[src/rtl/johnson_phase_sequencer.sv]
// Run controller for a WIDTH-stage Johnson counter: steps it a commanded number of phases
// with hold/abort and decodes it to a one-hot phase. Define SEQ_REVERSE_EN to add a dir input.
module johnson_phase_sequencer #(
    parameter int WIDTH = 4,
    parameter int LEN_W = 8
) (
    input  logic                 clk,
    input  logic                 reset,
    input  logic                 start,
    input  logic [LEN_W-1:0]     len,
    input  logic                 hold,
    input  logic                 abort,
    input  logic                 clr,
`ifdef SEQ_REVERSE_EN
    input  logic                 dir,
`endif
    output logic [WIDTH-1:0]     count,
    output logic [2*WIDTH-1:0]   phase,
    output logic                 busy,
    output logic                 done,
    output logic                 wrap,
    output logic [1:0]           state_dbg
);

    // Handshake: start is a one-cycle strobe accepted only in IDLE (no ready; commands
    // offered while busy or finishing are dropped). done is the single completion pulse.

    localparam int IDX_W = $clog2(2 * WIDTH);

    typedef enum logic [1:0] {
        IDLE   = 2'd0,
        RUN    = 2'd1,
        FINISH = 2'd2
    } state_t;

    state_t              state, state_n;
    logic [WIDTH-1:0]    count_n;
    logic [LEN_W-1:0]    remaining, remaining_n;
    logic                busy_n, done_n, wrap_n;
    logic [WIDTH-1:0]    step_val;
    logic [IDX_W-1:0]    index;

`ifdef SEQ_REVERSE_EN
    logic dir_q, dir_n;

    always_comb begin
        if (dir_q) step_val = {~count[0], count[WIDTH-1:1]};
        else       step_val = {count[WIDTH-2:0], ~count[WIDTH-1]};
    end
`else
    always_comb step_val = {count[WIDTH-2:0], ~count[WIDTH-1]};
`endif

    // Step index from the ones count; states with the MSB set sit in the second half.
    always_comb begin
        int ones;
        int idx;
        ones = 0;
        for (int i = 0; i < WIDTH; i++) ones = ones + int'(count[i]);
        idx   = count[WIDTH-1] ? (2 * WIDTH - ones) : ones;
        index = IDX_W'(idx);
        phase = {{(2*WIDTH-1){1'b0}}, 1'b1} << index;
    end

    always_comb begin
        state_n     = state;
        count_n     = count;
        remaining_n = remaining;
        done_n      = 1'b0;
        wrap_n      = 1'b0;
`ifdef SEQ_REVERSE_EN
        dir_n       = dir_q;
`endif
        case (state)
            IDLE: begin
                if (start) begin
`ifdef SEQ_REVERSE_EN
                    dir_n = dir;
`endif
                    if (len != '0) begin
                        state_n     = RUN;
                        remaining_n = len;
                    end else begin
                        state_n = FINISH;
                        done_n  = 1'b1;
                    end
                end else if (clr) begin
                    count_n = '0;
                end
            end
            RUN: begin
                if (abort) begin
                    state_n = IDLE;
                end else if (!hold) begin
                    count_n     = step_val;
                    remaining_n = remaining - LEN_W'(1);
                    wrap_n      = (step_val == '0);
                    if (remaining == LEN_W'(1)) begin
                        state_n = FINISH;
                        done_n  = 1'b1;
                    end
                end
            end
            FINISH: state_n = IDLE;
            default: state_n = IDLE;
        endcase
        busy_n = (state_n == RUN);
    end

    always_ff @(posedge clk or negedge reset) begin
        if (!reset) begin
            state     <= IDLE;
            count     <= '0;
            remaining <= '0;
            busy      <= 1'b0;
            done      <= 1'b0;
            wrap      <= 1'b0;
`ifdef SEQ_REVERSE_EN
            dir_q     <= 1'b0;
`endif
        end else begin
            state     <= state_n;
            count     <= count_n;
            remaining <= remaining_n;
            busy      <= busy_n;
            done      <= done_n;
            wrap      <= wrap_n;
`ifdef SEQ_REVERSE_EN
            dir_q     <= dir_n;
`endif
        end
    end

    assign state_dbg = state;

endmodule
[config.mk]
export PLATFORM = ihp-sg13g2
export DESIGN_NAME = johnson_phase_sequencer
export DESIGN_NICKNAME = d
export VERILOG_FILES = /design/src/rtl/johnson_phase_sequencer.sv
export SDC_FILE = /design/constraint.sdc
export NUM_CORES = 1
export LEC_CHECK = 0
export BUFFER_PORTS_ARGS = -buffer_cell sg13g2_buf_2
export CELL_PAD_IN_SITES_DETAIL_PLACEMENT = 0
export CELL_PAD_IN_SITES_GLOBAL_PLACEMENT = 2
export CORE_MARGIN = 22
export CORE_UTILIZATION = 34
export DETAILED_ROUTE_END_ITERATION = 10
export GPL_TIMING_DRIVEN = 0
export PLACE_DENSITY = 0.87
export SKIP_LAST_GASP = 1
export SYNTH_ARGS = -nofsm -noshare
export SYNTH_HDL_FRONTEND = slang
export SYNTH_SLANG_ARGS = --single-unit
[constraint.sdc]
create_clock -name clk -period 2.57 [get_ports clk]
set_input_delay 0.3855 -clock clk [delete_from_list [all_inputs] [get_ports clk]]
set_output_delay 0.3855 -clock clk [all_outputs]
set_load 0.1 [all_outputs]
======== Word level (Yosys, flattened, before mapping) ========
Index checks and enable logic that the tools add are counted.
word-level totals
  bits in registers ....................... 17
  word-level logic and storage cells ...... 54
cells by class
  add/sub/neg operators ................... 5
  eq/ne operators ......................... 9
  shift operators ......................... 1
  bitwise logic cells ..................... 1
  multiplexer cells ....................... 26
  reductions and logical operators ........ 6
operator list
  operator             count
  $mux 8               4
  $mux 4               4
  $pmux 8 s2           1
  $ne 2x2->1 const B   6
  $mux 2               5
  $reduce_and 5->1     2
  $eq 8x1->1 const B   1
  $mux 1               8
  $pmux 4 s2           1
  $reduce_bool 8->1    1
  $shl 1x3->8 const A  1
  $sub 8x1->8 const B  1
  $eq 2x1->1 const B   2
  $logic_not 4->1      1
  $pmux 2 s2           1
  $add 2x1->3          1
  $add 3x1->3          1
  $mux 3               1
  $sub 1x3->3 const A  1
  $add 1x1->2          1
  $logic_not 2->1      1
  $pmux 1 s2           1
  $reduce_bool 2->1    1
  $not 1->1            1

======== Logic depth before layout (Yosys ltp) ========
Gate-level depths: netlist of the first run.
  word-level depth ........................ 6
  depth in mapped cells ................... 6
  depth with buffers taken out ............ 5

======== Worst setup path before layout of the first run ========
No wires, ideal clock.
  kind .................................... register -> output
  start point ............................. register count[3]
  end point ............................... output phase[4]
  data arrival time ....................... 1.633 ns
  path buffers ............................ 0
  slack ................................... 0.551 ns
  stages on the path, launching flop included .. 3
  required time ........................... 2.184 ns
  path through ............................ dfrbpq_1 inv_1 nor3_1
between the ends
  cells in the longest elaborated chain, start to end .. 4
ends and longest elaborated chain
  what                    line  text
  from (decl)             17    output logic [WIDTH-1:0] count,
  from (signal assigned)  123   count <= count_n;
  $add 3x1->3             59    for (int i = 0; i < WIDTH; i++) ones = ones + int'(count[i]);
  $sub 1x3->3             60    idx = count[WIDTH-1] ? (2 * WIDTH - ones) : ones;
  $mux 3 (*)              60
  $shl 1x3->8 (*)         62    phase = {{(2*WIDTH-1){1'b0}}, 1'b1} << index;
  to (decl)               18    output logic [2*WIDTH-1:0] phase,
Mark *: on every way between the ends. The rest lies on a longest branch, timed or not.

======== Worst setup path in the final report of the first run ========
  start point ............................. register count[0]
  end point ............................... output phase[5]
between the ends
  cells in the longest elaborated chain, start to end .. 6
ends and longest elaborated chain
  what             line
  $add 1x1->2 (*)  59
  $add 2x1->3 (*)  59
  $add 3x1->3 (*)  59
  $sub 1x3->3      60
  $mux 3 (*)       60
  $shl 1x3->8 (*)  62
Marks and branches as above.

==> results of run 1 <==
[worst max-delay path, stage by stage (launching register included)]
cell	delay [ns]
dfrbpq_1	0.25
xor2_1	0.17
a21oi_1	0.12
nor2_1	0.08
buf_2	0.23
[cells by family (layout without fill, tap and decap cells)]
family	Yosys count	in the layout	share of synthesized area
buffers and inverters	11	52	0.06067
AND/OR/NAND/NOR	52	52	0.2856
multiplexers	2	2	0.02092
flip-flops	15	15	0.4237
AO/OA/AOI/OAI	34	34	0.2008
XOR/XNOR	1	1	0.008369
[report_power, final]
group          total, W  switching [W]  internal, W
Clock          0.000131      0.0000582    0.0000724
Combinational  0.000417       0.000297     0.000119
Sequential     0.000462      0.0000536     0.000409
[metrics by stage]
stage / power [W] / hold slack (ns) / cells
floorplan: 0.0007817 / 0.2709 / 115
global placement: 0.0008681 / 0.2837 / 145
detailed placement: 0.0008835 / 0.2986 / 150
CTS: 0.001016 / 0.3039 / 156
global route: 0.001062 / 0.3297 / 156
finish: 0.001009 / 0.3054 / 156
[registers in the layout (all words and copies together) (netlist names)]
signal and flops:
remaining 8, done 1, count 4, wrap 1, busy 1
[path summary, 6_finish.rpt]
path / cells past startpoint / to / slack [ns]
min in group asynchronous: 2 / remaining[0]$_DFFE_PN0P_ / 0.63
setup / recovery: 4 / phase[5] / 1.16
max in group asynchronous: 3 / count[1]$_DFFE_PN0P_ / 1.64
setup reg to reg: 7 / remaining[7]$_DFFE_PN0P_ / 1.49
hold / removal: 2 / remaining[7]$_DFFE_PN0P_ / 0.31
hold reg to reg: 2 / remaining[7]$_DFFE_PN0P_ / 0.31
[cell usage in the layout, fill, tap and decap left out]
| cell | n |
|---|---|
| dfrbpq_1 | 15 |
| inv_1 | 6 |
| nand2_2 | 1 |
| nand2b_1 | 1 |
| or3_1 | 2 |
| nor2b_1 | 1 |
| nand4_1 | 1 |
| a21oi_1 | 6 |
| o21ai_1 | 18 |
| a221oi_1 | 1 |
| a22oi_1 | 4 |
| a21o_2 | 1 |
| mux2_1 | 2 |
| buf_2 | 31 |
| nand3b_1 | 3 |
| nor2b_2 | 1 |
| and2_1 | 6 |
| buf_1 | 8 |
| buf_4 | 5 |
| buf_8 | 2 |
| nor3_1 | 4 |
| nor4_2 | 3 |
| and2_2 | 1 |
| nand3_1 | 3 |
| a21oi_2 | 4 |
| nor2_1 | 16 |
| xor2_1 | 1 |
| nand2_1 | 8 |
| nor2_2 | 1 |
[per-layer routing]
metal,vias to the layer above,part of all wire
Metal5,-,0
Metal4,0,0.010
Metal3,14,0.44
Metal2,424,0.55
Metal1,496,-
[final cells by class]
class                      count  area, sq um  share of cell area
multi-input combinational     89        894.5              0.4217
timing repair buffer          35        308.4              0.1454
clock inverter                 1        5.443            0.002566
buffer                         6        78.02             0.03678
sequential                    15        734.8              0.3465
clock buffer                   5        72.58             0.03422
inverter                       5        27.22             0.01283
==> results.yml, run 1 <==
global_routing:
  antenna_found_initial: 0
  grtUsagemetal2: 0.1127
  groute.usage.overall: 0.04338
  grt_overflow: 0
  largest_net_degree_at_the_start_of_global_routing: 9
  busiest_layer: "Metal2"
  metal4_usage: 0
  first_global_vias: 959
  metal3_track_usage_gr: 0.06661
  grt_pass1_wl_um: 6300
flow_run:
  cap_viol_max_count: 0
routing:
  totalWireLength_um: 4000
  drt-initial-drc-count: 49
  wl_metal2_um: 2216
  dr_wl_metal4_um: 40
  ant_nets: 0
  routedWlPerCell_um: 25.64
  routed_vias: 934
  route.metal3.wl_um: 1743
  remaining_drc_errors: 0
  drt-vias-per-instance: 5.987
  firstDrtPassIters: 4
placement:
  routability_congestion_estimate_from_global_placement: 0.5348
  post-place-ws_ns: 1.326
  io_buffer_count: 30
  place_area_sq_um: 2043
  detailed_place_hpwl_um: 3170
outcome:
  run_status: "finished clean"
timing:
  min_period_ns: 1.411
  setup-tns-final_ns: 0
  final_setup_skew_ns: 0.006633
  finalHoldViolCount: 0
  highest_attainable_clock_frequency_mhz: 708.9
  drv_slew: 0
  period_utilization_post_route: 0.5489
  timing.final.setup_violations: 0
  fanout_violations: 0
  worst_pin_slew_ns: 0.2484
  slew-limit-headroom: 0.9009
  fin_ws_ns: 1.159
  grt_setup_unrepaired: "false"
logic_synthesis:
  synth_cells: 115
  synth-warning-count: 1
  synth.cell_area_sq_um: 1735
  synth_seq_cells: 15
  post-synth-top-count-cell: "o21ai_1"
  synth.cells.most_frequent: "o21ai_1 (18), nor2_1 (16), dfrbpq_1 (15), nand2_1 (8)"
  synth.avg_cell_area_sq_um: 15.08
  netlist_top_cells_area: "dfrbpq_1 (42%), o21ai_1 (9.4%), nor2_1 (6.7%)"
  synth.distinct_cells: 28
  synth_flop_cell: "dfrbpq_1"
  synth.net_count: 129
  yosys.area.top_type_share: 0.4237
  synthDominantAreaCellType: "dfrbpq_1"
  synth.yosys.seq_area_share: 0.4237
cts:
  cts-buffers-inserted: 5
  ctsHoldBuffers: 0
  clk_pin_slew_worst_paths_ns: 0.03
  clockRootBuffer: "buf_4"
  postCtsSetupBuffers: 0
  clock_latency_ns: 0.18
  cts.sinks: 15
  clk_path_buf_depth: 2
  post_cts_resize_count: 0
  cts_tree: "built"
  clock_tree.htree_level_count: 2
layout:
  layout.nets: 171
  layout-area-overhead-vs-synth_pct: 22.28
  post_route_cells_drive_above_1_share: 0.3205
  final_design_area_excluding_fillers_sq_um: 2121
  utilization: 0.4388
  fill_cells: 327
  diodes: 0
die:
  die_height_um: 115.4
  number_of_top_level_design_ports: 31
  die_width_um: 115.4
  placement_rows: 18
  coreArea_sq_um: 4834
  num_tap_cells: 0
  die_area_sq_um: 13320
  floorplan.initialDensity: 0.3589
worst_hold_path:
  timing.hold.worst.class: "reg -> reg"
  holdCritStartpoint: "remaining[7]$_DFFE_PN0P_"
critical_path:
  worst-endpoint-required_ns: 2.18
  timing.rr.start: "remaining[0]$_DFFE_PN0P_"
  crit_fanout: 7
  timing.setup.critical_path_class: "reg -> out"
  end_kind: "output port"
  critical_path.startpoint: "count[0]$_DFFE_PN0P_"
  start_kind: "flop"
  arrival_ns: 1.03
power:
  power_density_nw_per_um2: 475.9
  vdd_ir_drop_max_uv: 3961
  static-leakage-power_nw: 175.6
Power figures use the tool's default switching activity.
==> run 2, diff against run 1 <==
CORE_ASPECT_RATIO = 1.4   (was unset)
CORE_UTILIZATION = 32   (was 34)
PLACE_DENSITY = 0.83   (was 0.87)
clock period = 1.35 ns   (was 2.57 ns; I/O delays follow)
==> results.yml, run 2 (same netlist as run 1, synthesis figures left out) <==
outcome:
  run_status: "finished clean"
global_routing:
  antenna_found_initial: 0
  first_global_vias: 959
  grt_pass1_wl_um: 6220
  grt_overflow: 0
  largest_net_degree_at_the_start_of_global_routing: 9
  groute.usage.overall: 0.04258
critical_path:
  worst-endpoint-required_ns: 1.15
  cell_count_of_the_worst_reg_to_reg_path: 7
  critical_path.startpoint: "count[0]$_DFFE_PN0P_"
  r2r_setup_slack_ns: 0.24
  regToRegEndpoint: "remaining[6]$_DFFE_PN0P_"
  start_kind: "flop"
  end_kind: "output port"
  timing.setup.critical_path_class: "reg -> out"
  arrival_ns: 0.96
  crit_fanout: 7
  timing.rr.start: "remaining[0]$_DFFE_PN0P_"
die:
  num_tap_cells: 0
  die_height_um: 131.1
  coreArea_sq_um: 5149
  die_area_sq_um: 13930
  floorplan.initialDensity: 0.3369
  die_width_um: 106.2
  placement_rows: 22
  number_of_top_level_design_ports: 31
layout:
  largest_register_ffs: 8
  layout-area-overhead-vs-synth_pct: 25.21
  reg.largest.list: "remaining x8, count x4"
  diodes: 0
  layout.area.seq_sq_um: 742.1
  multiInputGateArea_sq_um: 923.5
  fin_cells: 158
  regMostFlops: "remaining"
  layout.nets: 171
  fill_cells: 334
  post_route_cells_drive_above_1_share: 0.3797
  final_common_cell: "buf_2"
  mostFrequentLayoutCells: "buf_2 (31), o21ai_1 (18), nor2_1 (12)"
power:
  internal-power_w: 0.001170
  static-leakage-power_nw: 196.3
  net_switching_power_w: 0.0007935
  power.share.clock: 0.138
  power.total_w: 0.001963
  relative_contribution_of_combinational_cells_to_total_power: 0.410
  vdd_ir_drop_max_uv: 3198
  power.switching_fraction: 0.4042
  power_density_nw_per_um2: 904.0
  sequentialPowerShare: 0.452
placement:
  routability_congestion_estimate_from_global_placement: 0.5169
  placedCellCount: 150
  io_buffer_count: 30
  detailed_place_hpwl_um: 3217
cts:
  clock_tree.htree_level_count: 2
  clockRootBuffer: "buf_4"
  cts-buffers-inserted: 5
  cts_tree: "built"
  clock_latency_ns: 0.19
  post_cts_resize_count: 0
  cts.sinks: 15
  postCtsSetupBuffers: 0
  clk_path_buf_depth: 2
  ctsHoldBuffers: 0
  clk_pin_slew_worst_paths_ns: 0.04
routing:
  routed_vias: 914
  drt-initial-drc-count: 36
  drt-vias-per-instance: 5.785
  remaining_drc_errors: 0
  ant_nets: 0
  totalWireLength_um: 4052
  routedWlPerCell_um: 25.65
  firstDrtPassIters: 4
worst_hold_path:
  holdPathEnd: "done$_DFF_PN0_"
  timing.hold.worst.class: "in -> reg"
  holdCritStartpoint: "start"
  hold_path_depth: 3
flow_run:
  cap_viol_max_count: 0
timing:
  highest_attainable_clock_frequency_mhz: 859.6
  final_setup_skew_ns: 0.007809
  drv_slew: 0
  slew-limit-headroom: 0.9090
  grt_setup_unrepaired: "false"
  min_period_ns: 1.163
  setup-tns-final_ns: 0
  hold_slack_ns: 0.2331
  finalHoldViolCount: 0
  timing.final.setup_violations: 0
  worst_pin_slew_ns: 0.2282
  period_utilization_post_route: 0.8617
  fanout_violations: 0
## run 2: worst max path at each step
stage / endpoint / slack, ns / cells past startpoint
6_report: phase[5] / 0.19 / 4
5_1_grt: phase[5] / 0.09 / 5
4_1_cts: phase[5] / 0.17 / 5
3_5_place_dp: remaining[1]$_DFFE_PN0P_ / 0.26 / 6
3_3_place_gp: remaining[2]$_DFFE_PN0P_ / 0.28 / 7
2_1_floorplan: remaining[2]$_DFFE_PN0P_ / 0.09 / 6
## run 2: power by group through the flow
stage	Clock (W)	Sequential (W)	Combinational (W)
6_report	0.000271	0.000887	0.000805
5_1_grt	0.000302	0.000905	0.000851
4_1_cts	0.000279	0.000890	0.000808
3_5_place_dp	0	0.000894	0.000805
3_3_place_gp	0	0.000892	0.000788
2_1_floorplan	0	0.000993	0.000515
## run 2: metrics by stage
stage	worst slack, ns	instance area [sq um]	utilization
floorplan	0.08805	1771	-
global placement	0.2801	2043	0.3968
detailed placement	0.2648	2079	0.4038
CTS	0.1679	2172	0.4218
global route	0.08681	2172	0.4218
finish	0.1867	2172	0.4218
## run 2: worst max-delay path: stages (launching register included)
cell	delay [ns]
dfrbpq_2	0.22
xor2_1	0.14
a21oi_1	0.13
nor2_2	0.06
buf_2	0.22
## run 2: per-layer routing
layer	global-route usage	wire length [um]
Metal5	0	0
Metal4	0	85
Metal3	0.06505	1673
Metal2	0.1100	2293
## run 2: area by class of cell
type                            instances  area share
Buffer                                  6     0.03592
Clock buffer                            7     0.04010
Clock inverter                          1    0.002506
Inverter                                5     0.01253
Multi-Input combinational cell         89      0.4252
Sequential cell                        15      0.3417
Timing Repair Buffer                   35      0.1420
==> run 3, diff against run 2 <==
BUFFER_PORTS_ARGS = -buffer_cell sg13g2_buf_4   (was -buffer_cell sg13g2_buf_2)
CELL_PAD_IN_SITES_DETAIL_PLACEMENT = unset   (was 0)
CELL_PAD_IN_SITES_GLOBAL_PLACEMENT = unset   (was 2)
CORE_ASPECT_RATIO = unset   (was 1.4)
CORE_UTILIZATION = 40   (was 32)
PLACE_DENSITY = 0.67   (was 0.83)
==> results.yml, run 3 (same netlist as run 1, synthesis figures left out) <==
critical_path:
  crit_family: "flip-flops"
  crit_fanout: 7
  critPathMaxStageDelay_ns: 0.23
  arrival_ns: 0.95
  crit_chain: "xor2_1 > a21oi_1 > nor2_2 > buf_4"
  end_kind: "output port"
  timing.setup.critical_path_class: "reg -> out"
  cell_count_of_the_worst_reg_to_reg_path: 7
  path_depth: 4
  worst_path_max_delay_cell: "dfrbpq_2"
  critical_path_buf_inv_count: 1
  start_kind: "flop"
  worst-endpoint-required_ns: 1.15
layout:
  layout-area-overhead-vs-synth_pct: 33.05
  utilization: 0.5462
  mostFrequentLayoutCells: "buf_4 (30), o21ai_1 (18), nor2_1 (12)"
  diodes: 0
  largest_register_ffs: 8
  regMostFlops: "remaining"
  reg.largest.list: "remaining x8, count x4"
  post_route_cells_drive_above_1_share: 0.3797
  fill_cells: 256
  final_common_cell: "buf_4"
  layout.area.seq_sq_um: 742.1
  final_design_area_excluding_fillers_sq_um: 2308
  multiInputGateArea_sq_um: 923.5
  layout.nets: 171
die:
  floorplan.initialDensity: 0.4105
  die_area_sq_um: 12070
  placement_rows: 17
  number_of_top_level_design_ports: 31
  coreArea_sq_um: 4226
  die_width_um: 109.9
  die_height_um: 109.9
  num_tap_cells: 0
placement:
  detailed_place_hpwl_um: 3170
  io_buffer_count: 30
  place_area_sq_um: 2243
  post-place-ws_ns: 0.2820
  routability_congestion_estimate_from_global_placement: 0.5386
outcome:
  run_status: "finished clean"
cts:
  clk_pin_slew_worst_paths_ns: 0.06
  cts-buffers-inserted: 5
  postCtsSetupBuffers: 0
  clock_tree.htree_level_count: 2
  clockRootBuffer: "buf_2"
  clk_path_buf_depth: 2
  ctsHoldBuffers: 0
  clock_latency_ns: 0.19
  post_cts_resize_count: 0
  cts_tree: "built"
  cts.sinks: 15
global_routing:
  grt_pass1_wl_um: 6228
  antenna_found_initial: 0
  grt_overflow: 0
  largest_net_degree_at_the_start_of_global_routing: 9
  first_global_vias: 958
  groute.usage.overall: 0.04810
timing:
  timing.final.setup_violations: 0
  setup-tns-final_ns: 0
  worst_pin_slew_ns: 0.2523
  period_utilization_post_route: 0.8559
  drv_slew: 0
  finalHoldViolCount: 0
  final_setup_skew_ns: 0.01556
  fanout_violations: 0
  grt_setup_unrepaired: "false"
  fin_ws_ns: 0.1946
  min_period_ns: 1.155
  slew-limit-headroom: 0.8994
  highest_attainable_clock_frequency_mhz: 865.5
routing:
  routed_vias: 946
  totalWireLength_um: 4000
  drt-initial-drc-count: 57
  routedWlPerCell_um: 25.32
  firstDrtPassIters: 4
  drt-vias-per-instance: 5.987
  remaining_drc_errors: 0
  ant_nets: 0
worst_hold_path:
  timing.hold.worst.class: "in -> reg"
  hold_path_depth: 3
power:
  vdd_ir_drop_max_uv: 3408
  power_density_nw_per_um2: 844.6
  static-leakage-power_nw: 132.9
flow_run:
  cap_viol_max_count: 0
## run 3: changes by cell type in the layout (fill, tap and decap cells not counted)
cell   delta
buf_4    +25
buf_2    -25
## run 3: metal layers
layer / routed length, um / vias to the layer above / GRT usage
Metal5: 0 / - / 0
Metal4: 136 / 0 / 0
Metal3: 1748 / 26 / 0.07613
Metal2: 2115 / 423 / 0.1222
Metal1: - / 497 / -
## run 3: layout make-up
type                    instances  share of cell area
inverters                       5             0.01179
repair buffers                 35              0.2044
plain buffers                   6             0.03380
multi-input cells              89              0.4002
clock buffers                   7             0.02594
clock inverters                 1            0.002358
flip-flops and latches         15              0.3215
## run 3: tightest hold or removal path, cell delays in order
cell      delay (ns)
buf_4           0.07
nand3b_1        0.07
nand2_1         0.04
## run 3: worst paths after layout
path                                     startpoint                  endpoint  slack [ns]
setup / recovery               count[0]$_DFFE_PN0P_                  phase[2]        0.19
hold / removal                                abort            busy$_DFF_PN0_        0.22
setup reg to reg           remaining[0]$_DFFE_PN0P_  remaining[6]$_DFFE_PN0P_        0.24
hold reg to reg            remaining[7]$_DFFE_PN0P_  remaining[7]$_DFFE_PN0P_        0.31
max in group asynchronous                     reset      count[1]$_DFFE_PN0P_        0.58
min in group asynchronous                     reset  remaining[1]$_DFFE_PN0P_        0.46
## run 3: through the flow
stage	cells	hold WS [ns]	total power, W
floorplan	115	0.2709	0.001509
global placement	145	0.2871	0.001729
detailed placement	150	0.2957	0.001758
CTS	158	0.2181	0.001961
global route	158	0.2025	0.002048
finish	158	0.2159	0.001949
## run 3: where the power goes
group / total, W / switching, W / internal [W]
clock network: 0.000204 / 0.000111 / 0.0000920
logic: 0.000862 / 0.000578 / 0.000284
registers: 0.000884 / 0.000103 / 0.000781
